===== src/rtl/dcm_ctrl.sv =====
// dcm_ctrl: programs a clock divider's selection and supervises the acknowledge.
// The user steps a pending selection with inc/dec edges. An apply edge issues
// that selection with a one-cycle update strobe. The controller then waits for
// the divider to echo it back on prog_ack, re-issuing on timeout and parking in
// ERROR once the retry budget is spent.
module dcm_ctrl #(
    parameter int TIMEOUT   = 15,
    parameter int MAX_RETRY = 2
) (
    input  logic       clock,
    input  logic       reset,
    input  logic       inc,
    input  logic       dec,
    input  logic       apply,
    input  logic [2:0] prog_ack,
    output logic       update,
    output logic [2:0] prog_in,
    output logic [2:0] pending,
    output logic       busy,
    output logic       done,
    output logic       error
);

    localparam int TW = (TIMEOUT > 0) ? $clog2(TIMEOUT + 1) : 1;
    localparam int RW = (MAX_RETRY > 0) ? $clog2(MAX_RETRY + 1) : 1;
    localparam logic [TW-1:0] TIMER_LIMIT = TW'(TIMEOUT);
    localparam logic [RW-1:0] RETRY_LIMIT = RW'(MAX_RETRY);

    typedef enum logic [2:0] {
        S_IDLE,
        S_ISSUE,
        S_WAIT,
        S_DONE,
        S_ERROR
    } state_t;

    state_t        state;
    logic [TW-1:0] timer;
    logic [RW-1:0] retry;
    logic          inc_q;
    logic          dec_q;
    logic          apply_q;

    logic inc_edge;
    logic dec_edge;
    logic apply_edge;
    logic ack_match;

    assign inc_edge   = inc & ~inc_q;
    assign dec_edge   = dec & ~dec_q;
    assign apply_edge = apply & ~apply_q;
    assign ack_match  = (prog_ack == prog_in);

    // Registered copies of the user inputs for rising-edge detection.
    always_ff @(posedge clock or negedge reset) begin
        if (!reset) begin
            inc_q   <= 1'b0;
            dec_q   <= 1'b0;
            apply_q <= 1'b0;
        end else begin
            inc_q   <= inc;
            dec_q   <= dec;
            apply_q <= apply;
        end
    end

    // Saturating pending selection. It updates in every state, and
    // simultaneous inc and dec edges cancel.
    always_ff @(posedge clock or negedge reset) begin
        if (!reset) begin
            pending <= '0;
        end else if (inc_edge && !dec_edge && pending != 3'd7) begin
            pending <= pending + 3'd1;
        end else if (dec_edge && !inc_edge && pending != 3'd0) begin
            pending <= pending - 3'd1;
        end
    end

    // Programming sequencer. Every output is registered alongside the state.
    // A match in WAIT is tested before the timeout, so a late echo still wins.
    always_ff @(posedge clock or negedge reset) begin
        if (!reset) begin
            state   <= S_IDLE;
            timer   <= '0;
            retry   <= '0;
            prog_in <= '0;
            update  <= 1'b0;
            busy    <= 1'b0;
            done    <= 1'b0;
            error   <= 1'b0;
        end else begin
            update <= 1'b0;
            done   <= 1'b0;
            case (state)
                S_IDLE: begin
                    if (apply_edge) begin
                        state   <= S_ISSUE;
                        update  <= 1'b1;
                        prog_in <= pending;
                        timer   <= '0;
                        busy    <= 1'b1;
                    end
                end
                S_ISSUE: begin
                    state <= S_WAIT;
                    timer <= '0;
                end
                S_WAIT: begin
                    if (ack_match) begin
                        state <= S_DONE;
                        done  <= 1'b1;
                    end else if (timer == TIMER_LIMIT) begin
                        if (retry < RETRY_LIMIT) begin
                            state   <= S_ISSUE;
                            retry   <= retry + 1'b1;
                            update  <= 1'b1;
                            prog_in <= pending;
                            timer   <= '0;
                        end else begin
                            state <= S_ERROR;
                            busy  <= 1'b0;
                            error <= 1'b1;
                        end
                    end else begin
                        timer <= timer + 1'b1;
                    end
                end
                S_DONE: begin
                    state <= S_IDLE;
                    retry <= '0;
                    busy  <= 1'b0;
                end
                S_ERROR: begin
                    if (apply_edge) begin
                        state   <= S_ISSUE;
                        retry   <= '0;
                        error   <= 1'b0;
                        update  <= 1'b1;
                        prog_in <= pending;
                        timer   <= '0;
                        busy    <= 1'b1;
                    end
                end
                default: begin
                    state <= S_IDLE;
                    busy  <= 1'b0;
                    error <= 1'b0;
                end
            endcase
        end
    end

endmodule


===== config.mk =====
export PLATFORM = ihp-sg13g2
export DESIGN_NAME = dcm_ctrl
export DESIGN_NICKNAME = d
export VERILOG_FILES = /design/src/rtl/dcm_ctrl.sv
export SDC_FILE = /design/constraint.sdc
export NUM_CORES = 1
export LEC_CHECK = 0
export ABC_AREA = 1
export BUFFER_PORTS_ARGS = -buffer_cell sg13g2_buf_2
export CAP_MARGIN = 10
export CORE_AREA = 20 20 83 86
export CTS_BUF_LIST = sg13g2_buf_8
export CTS_CLUSTER_DIAMETER = 150
export DETAILED_ROUTE_END_ITERATION = 8
export DIE_AREA = 0 0 103 106
export PLACE_DENSITY = 0.82
export SLEW_MARGIN = 20
export SYNTH_ARGS = -nofsm -noshare
export SYNTH_HDL_FRONTEND = slang
export SYNTH_SLANG_ARGS = --single-unit

===== constraint.sdc =====
create_clock -name clock -period 2.4 [get_ports clock]
set_input_delay 0.36 -clock clock [delete_from_list [all_inputs] [get_ports clock]]
set_output_delay 0.36 -clock clock [all_outputs]
set_load 0.03 [all_outputs]

# == After elaboration in Yosys (flattened, before gate mapping) ==
# Cells that the tools add are included.
# word_totals
out_inout_bits,10
ff_bits,22
elab_cells,99
# classes
bitwise_logic,8
n_reduce_logical,20
n_lt_le_gt_ge,1
eq_ne,15
mux,39
add_sub_neg,4
# op_table
operator,count
two-way mux 3 bit,10
AND reduction 5 bit,4
two-way mux 4 bit,4
two-way mux 1 bit,14
case mux 4 bit (3 select lines),1
"inequality test 2 bit, second input constant",5
"inequality test 3 bit, second input constant",3
case mux 3 bit (3 select lines),1
nonzero test 3 bit,3
two-way mux 2 bit,4
"== test 3 x 2 -> 1 bit, second input constant",2
case mux 1 bit (3 select lines),2
case mux 2 bit (3 select lines),1
case mux 3 bit (2 select lines),1
NOT 1 bit,5
"adder 4 x 1 -> 4 bit, second input constant",1
"== test 4 bit, second input constant",1
logical AND 1 bit,4
AND reduction 4 bit,1
nonzero test 2 bit,2
"adder 3 x 1 -> 3 bit, second input constant",1
bitwise AND 1 bit,3
"== test 3 x 1 -> 1 bit, second input constant",1
== test 3 bit,1
other kinds (11),12

# == Logic depth before layout (Yosys ltp) ==
# Gate-level depths: netlist (run 1).
# depth
depth_word,7
depth_mapped,9
ltp_nobuf,9

# == Least setup slack after synthesis (run 1) ==
# No wires, ideal clock.
# synth_timing
path_type,input port to flip-flop
startpoint,input port dec
endpoint,register pending[1]
path_slack_ps,1394
t_arrival_ps,881
setup_time_ps,125
cell_stages,9
required_ps,2275
path_cell_list,inv_1 nor2_1 nor2_1 nand2b_1 inv_1 nor2_1 nor2b_1 nand2_1 nand3_1
# synth_between
elab_chain_cells,5
word_cells_on_any_way,8
cone_classes,mux: 1; bitwise: 1; reduce/logical: 6
# synth_rtl
item,line_no,source
"start, declared",13,"input logic dec,"
bitwise AND 1 bit (*),50,assign dec_edge = dec & ~dec_q;
logical NOT 1 bit,72,end else if (inc_edge && !dec_edge && pending != 3'd7) begin
logical AND 1 bit (2 in a row),72,
two-way mux 3 bit / nonzero test 2 bit (equally long branches),-,
"end signal, assigned",73,pending <= pending + 3'd1;
"end signal, assigned",75,pending <= pending - 3'd1;
"end, declared",18,"output logic [2:0] pending,"
# Every way passes the cells marked *; elsewhere a longest branch is shown, timed or not.
# A chain may end at the register's enable or synchronous reset.

# == Final worst setup path (run 1) ==
# layout_timing
startpoint,register state[1]
endpoint,register prog_in[1]
# layout_between
elab_chain_cells,4
word_cells_on_any_way,11
cone_classes,eq/ne: 6; mux: 1; reduce/logical: 4
# layout_rtl
item,line_no,source
"start, declared",37,state_t state;
"start signal, assigned",83,state <= S_IDLE;
"start signal, assigned",97,state <= S_ISSUE;
"start signal, assigned",105,state <= S_WAIT;
== test 3 bit / logical NOT 3 bit (equally long branches),94,case (state)
OR reduction 2 bit (no line),-,
inequality test 2 x 1 -> 1 bit (no line) / nonzero test 2 bit (equally long branches),-,
AND reduction 5 bit (no line),-,
"end signal, assigned",99,prog_in <= pending;
"end signal, assigned",117,prog_in <= pending;
"end signal, assigned",139,prog_in <= pending;
"end, declared",17,"output logic [2:0] prog_in,"
# Parallel ways exist; a longest one is shown, timed or not.

==> run_results.csv, run 1 <==
group,metric,value,unit
run_status,status,"finished clean",
timing,rsz0062_at_grt,"no",
worst_hold_path,hp-class,"flip-flop to flip-flop",
cts,clock_latency,0.14,ns
pwr,p_per_area,621,mW/mm^2
setup_path,path_cells,"inv_4 -> nor3_2 -> inv_4 -> nor2_2 -> nor2_2 -> nand3_1 -> nand2_1 -> nand2_1",
pwr,p_int,1030,uW
grt,antenna_found_initial,0,
timing,max_slew_margin,0.893,
timing,tightest_slew,0.267,ns
placement,dp_cells,178,
timing,period_minus_slack,1.16,ns
setup_path,r2r_cells,8,
cts,ctsResizeCount,0,
detailed_routing,vias,1077,
timing,finClkSkew,0.00272,ns
cts,hold_buffers,0,
logic_synthesis,synth_ff_type,"dfrbpq_1",
cts,clk_pin_slew,0.03,ns
placement,pre_cts_ws,1.17,ns
pwr,p_clk_frac,0.157,
grt,grt_use_metal4,0.00230,
cells_and_area,instances_no_fill,185,
placement,port_buffers,17,
worst_hold_path,hold_depth,2,
pwr,power_frac_comb,0.356,
cts,cts.sinks,22,
floorplan,fp.dieW,103,um
setup_path,r2r-end,"prog_in[1]",
pwr,power.leakage,0.0929,uW
cells_and_area,layout_common_cells,"nand2_1 (49), dfrbpq_1 (22), nor2_1 (17), nand3_1 (17), buf_2 (17)",
timing,worst_slack,1.24,ns
logic_synthesis,syn_nets,166,
cts,clock_path_buffers,2,
worst_hold_path,hold_end,"error",
logic_synthesis,ys_types,21,
timing,drv_fanout,0,
cells_and_area,diodes,0,
floorplan,die_y,106,um
grt,grt-busiest-layer,"Metal2",
logic_synthesis,synthCells,158,
run,drv_cap,0,
placement,place.gp.congestion,0.500,
detailed_routing,drt_wl_total,3.77,mm
detailed_routing,ant_nets,0,
floorplan,core_area,0.00377,mm^2
cells_and_area,drive_gt1_frac,0.189,
setup_path,cp_data_arrival_time,1.18,ns
floorplan,dieArea,0.0109,mm^2
cells_and_area,fin_nets,193,
cts,postCtsSetupBuffers,0,
setup_path,required,2.42,ns
detailed_routing,routedWlPerCell,20.4,um
cells_and_area,multi_input_area,0.00103,mm^2
floorplan,tapCellCount,0,
logic_synthesis,yosysSeqAreaShare,0.488,
timing,timing.final.crit_share,0.485,
pwr,p_sw,532,uW
setup_path,critPathBufInv,2,
pwr,switching_share,0.341,
logic_synthesis,synth_area,0.00221,mm^2
pwr,power_frac_seq,0.488,
logic_synthesis,syn_avg_cell_area,14.0,um^2
setup_path,critical_path.max_stage_delay,0.24,ns
logic_synthesis,synth_warnings,1,
cells_and_area,nFillCells,188,
setup_path,crit_fanout,5,
timing,setup_viol_count_final,0,
grt,grt_pass1_vias,1077,
setup_path,start_kind,"flip-flop",
logic_synthesis,synth_seq_cells,22,
cts,cts_tree,"done",
placement,dp_hpwl,3.04,mm
detailed_routing,drt_iter0_drc,109,
grt,use_metal3,0.0724,
cts,htree_levels,2,
cells_and_area,final_common_cell,"nand2_1",
grt,gr-usage-metal2,0.150,
floorplan,num_rows,16,
setup_path,rr_startpoint,"state[1]",
grt,grt_max_degree,9,
timing,timing.setup.tns,0,ns
setup_path,crit_path_end_kind,"flip-flop",
detailed_routing,drc,0,
setup_path,critPathSlowestCell,"dfrbpq_1",
cts,root_buffer,"buf_8",
timing,hold_slack,0.287,ns
timing,fmax,0.859,GHz
floorplan,initial_utilization,0.585,
detailed_routing,dr.pass1.iters,4,
grt,grt_use_total,0.0531,
cells_and_area,area_growth,13.8,%
detailed_routing,vias_per_cell,5.82,
setup_path,r2r_slack,1.24,ns
worst_hold_path,holdCritStartpoint,"error",
setup_path,critPathKind,"flip-flop to flip-flop",
grt,grt_pass1_wl,6.38,mm
cts,cts_buffers,5,
setup_path,cp_top_family,"simple AND/OR/NAND/NOR gates",
pwr,vdd_ir_drop_max,9330,uV
cells_and_area,layout.area.seq,0.00108,mm^2
timing,finalMaxSlewViolations,0,
grt,grt-ovfl-total,0,
timing,finalHoldViolCount,0,
floorplan,ios,18,
-- cells by family (layout without fill, tap and decap cells) --
family	Yosys count	count (layout)	share of synthesized area
AOI/OAI and AO/OA	7	7	0.0312
xor gates and xnor gates	4	4	0.0263
buffers and inverters	17	44	0.0477
DFF	22	22	0.488
and+or+nand+nor	108	108	0.407
-- final cells by class --
cell class | count | area share
clock buffers | 5 | 0.0469
repair buffers | 20 | 0.0700
multi-input cells | 119 | 0.408
clock inverters | 2 | 0.00433
inverters | 17 | 0.0419
flip-flops and latches | 22 | 0.429
-- power groups by stage --
stage | combinational (uW) | sequential (uW) | clock [uW]
floorplan | 342 | 806 | 0
global placement | 529 | 756 | 0
detailed placement | 550 | 764 | 0
CTS | 556 | 759 | 251
global route | 626 | 770 | 263
finish | 555 | 760 | 244
-- worst min-delay path, stage by stage, from the launching register on --
cell and delay, ns:
dfrbpq_1 0.17, nand2_1 0.04, nand2_1 0.04
-- worst max path at each step --
stage / cells after the start / endpoint / slack [ns] / startpoint
after global placement: 8 / prog_in[2] / 1.23 / prog_ack[1]
after detailed placement: 10 / pending[1] / 1.17 / dec
after CTS: 8 / prog_in[1] / 1.26 / state[1]
after global routing: 8 / prog_in[1] / 1.16 / state[1]
after floorplan: 9 / pending[1] / 1.39 / dec
final: 8 / prog_in[1] / 1.24 / state[1]
-- routing by layer --
layer | vias to the layer above | routed length [um] | part of all wire
Metal2 | 472 | 2120 | 0.56
Metal3 | 32 | 1470 | 0.39
Metal4 | 0 | 181 | 0.048
Metal5 | - | 0 | 0
Metal1 | 573 | - | -
-- cell usage after synthesis (2+ instances only) --
cell type	instances	area, um^2
nor3_2	3	49.0
nor2_1	17	123
nor3_1	4	36.3
nand2_1	49	356
o21ai_1	3	27.2
xnor2_1	4	58.1
dfrbpq_1	22	1080
a21oi_1	3	27.2
nor2_2	3	32.7
nand2_2	2	21.8
nand3_1	17	154
inv_4	2	21.8
nand2b_1	6	54.4
inv_1	14	76.2
nor2b_1	3	27.2
-- flip-flops by register name, summed over array words and instances, names as in the netlist --
signal / flops
apply_q: 1
state: 3
timer: 4
done: 1
pending: 3
busy: 1
error: 1
prog_in: 3
inc_q: 1
update: 1
retry: 2
dec_q: 1
-- stage by stage --
stage,util,total power (uW),area (um^2)
2_1_floorplan,-,1150,2210
3_3_place_gp,0.632,1280,2380
3_5_place_dp,0.632,1310,2380
4_1_cts,0.666,1570,2510
5_1_grt,0.666,1660,2510
6_report,0.666,1560,2510
Power figures use the tool's default switching activity.
==> run 2, diff against run 1 <==
==> constraint.sdc (replaced) <==
create_clock -name clock -period 1.1 [get_ports clock]
set_input_delay 0.165 -clock clock [delete_from_list [all_inputs] [get_ports clock]]
set_output_delay 0.165 -clock clock [all_outputs]
set_load 0.03 [all_outputs]
==> run 2 against run 1 <==
Net effect:
- hold slack worse by 0.17 ns
- clock skew hardly changed
- clock power is 120% higher
- via count is 1.1% higher
- combinational power is 130% higher
- power is 120% higher
- flip-flop and latch count stayed put
- register-to-register slack worse by 1.2 ns
- routed wire length is 2.3% higher
- sequential share of layout area is 0.74 points lower
- design area is 2.1% higher
==> run_results.csv, run 2 (synthesized netlist as in run 1, its figures left out) <==
group,metric,value,unit
pwr,power_frac_seq,0.480,
placement,pre_cts_ws,0.0121,ns
timing,tightest_slew,0.222,ns
pwr,power.leakage,0.0891,uW
pwr,p_per_area,1350,mW/mm^2
timing,fmax,0.978,GHz
setup_path,crit_fanout,5,
cells_and_area,drive_gt1_frac,0.211,
cts,cts.sinks,22,
cells_and_area,final_common_cell,"nand2_1",
detailed_routing,ant_nets,0,
setup_path,r2r_slack,0.08,ns
setup_path,critPathBufInv,4,
grt,antenna_found_initial,0,
timing,finalMaxSlewViolations,0,
run,drv_cap,0,
setup_path,cp_num_cells,7,
detailed_routing,dr.pass1.iters,4,
pwr,switching_share,0.339,
cells_and_area,finalInstanceArea,0.00257,mm^2
placement,dp_hpwl,2.99,mm
cells_and_area,layout_common_cells,"nand2_1 (49), dfrbpq_1 (20), buf_2 (18)",
cts,clock_path_buffers,2,
timing,setup_viol_count_final,0,
timing,finalHoldViolCount,0,
pwr,p_sw,1170,uW
grt,grt_pass1_vias,1081,
detailed_routing,dr_wl_metal3,1.49,mm
grt,grt_max_degree,9,
floorplan,fp.dieW,103,um
setup_path,path_cells,"inv_4 -> nor3_2 -> buf_2 -> nand2_1 -> nand3_1 -> buf_1 -> inv_1",
setup_path,cp-startpoint,"state[1]",
timing,finClkSkew,0.00318,ns
run_status,status,"finished clean",
floorplan,num_rows,16,
detailed_routing,drt_iter0_drc,53,
grt,grt_pass1_wl,6.15,mm
pwr,p_int,2280,uW
detailed_routing,drt_wl_total,3.86,mm
timing,timing.setup.tns,0,ns
detailed_routing,wl_metal2,2.16,mm
setup_path,required,1.13,ns
detailed_routing,wl_metal4,202,um
placement,port_buffers,17,
timing,worst_slack,0.0780,ns
worst_hold_path,hp-class,"input pin to flip-flop",
timing,hold_slack,0.120,ns
detailed_routing,routedWlPerCell,20.3,um
placement,place.gp.congestion,0.499,
cts,clk_pin_slew,0.03,ns
detailed_routing,vias_per_cell,5.73,
cts,htree_levels,2,
cells_and_area,diodes,0,
detailed_routing,vias,1089,
setup_path,start_kind,"flip-flop",
cts,cts_tree,"done",
floorplan,core_area,0.00377,mm^2
timing,max_slew_margin,0.912,
grt,grt_use_total,0.0512,
setup_path,cp-endpoint,"update",
setup_path,critical_path.max_stage_delay,0.21,ns
cts,cts_buffers,5,
floorplan,initial_utilization,0.585,
placement,dpl_cell_area,0.00238,mm^2
setup_path,r2r-end,"update",
floorplan,dieArea,0.0109,mm^2
timing,timing.final.crit_share,0.929,
floorplan,ios,18,
cts,clock_latency,0.14,ns
cts,root_buffer,"buf_8",
setup_path,cp_data_arrival_time,1.05,ns
cells_and_area,largest_reg_flops,4,
timing,drv_fanout,0,
detailed_routing,drc,0,
floorplan,tapCellCount,0,
grt,grt-ovfl-total,0,
setup_path,cp_top_family,"simple AND/OR/NAND/NOR gates",
pwr,power_frac_comb,0.364,
cells_and_area,top_register,"timer",
pwr,p_clk_frac,0.156,
cells_and_area,area_growth,16.2,%
setup_path,critPathKind,"flip-flop to flip-flop",
setup_path,rr_startpoint,"state[1]",
setup_path,crit_path_end_kind,"flip-flop",
pwr,vdd_ir_drop_max,12900,uV
setup_path,r2r_cells,7,
timing,period_minus_slack,1.02,ns
setup_path,critPathSlowestCell,"dfrbpq_2",
floorplan,die_y,106,um
cells_and_area,fin_nets,198,
run 2: changes by cell type in the layout (fill, tap and decap cells not counted), sizes merged:
cell and delta:
buf +5
run 2: power by group through the flow:
stage / Clock, uW / Combinational [uW] / Sequential (uW)
2_1_floorplan: 0 / 746 / 1760
4_1_cts: 549 / 1230 / 1650
3_3_place_gp: 0 / 1160 / 1640
6_report: 539 / 1260 / 1660
3_5_place_dp: 0 / 1200 / 1660
5_1_grt: 576 / 1400 / 1680
run 2: cell type report:
class	instances	area (um^2)
clock inverters	2	10.9
repair buffers	25	214
flip-flops and latches	22	1080
inverters	17	105
multi-input cells	119	1040
clock buffers	5	118
fillers	192	1210
run 2: routing by layer:
| metal | up-vias | track usage | part of all wire |
|---|---|---|---|
| Metal1 | 580 | - | - |
| Metal2 | 471 | 0.148 | 0.56 |
| Metal3 | 38 | 0.0691 | 0.39 |
| Metal4 | 0 | 0 | 0.052 |
| Metal5 | - | 0 | 0 |
run 2: repair_timing:
| action | in CTS | in global routing |
|---|---|---|
| hold buffers | 0 | 0 |
| setup buffers | 2 | 3 |
| endpoints found under the hold margin | 0 | 0 |
| gates resized for setup | 0 | 4 |
| setup endpoints to repair | 2 | 11 |
| pin swaps | 1 | 4 |
run 2: worst min-delay path by stage:
stage	from	endpoint	slack [ns]	cells after the start
2_1_floorplan	apply	apply_q	0.20	0
3_3_place_gp	dec	dec_q	0.26	1
3_5_place_dp	apply	apply_q	0.27	1
4_1_cts	dec	dec_q	0.11	1
5_1_grt	dec	dec_q	0.11	1
6_report	dec	dec_q	0.12	1
run 2: metrics by stage:
| stage | total power (uW) | instances | utilization |
|---|---|---|---|
| floorplan | 2500 | 158 | - |
| global placement | 2800 | 178 | 0.632 |
| detailed placement | 2860 | 178 | 0.632 |
| CTS | 3420 | 187 | 0.670 |
| global route | 3650 | 190 | 0.680 |
| finish | 3450 | 190 | 0.680 |
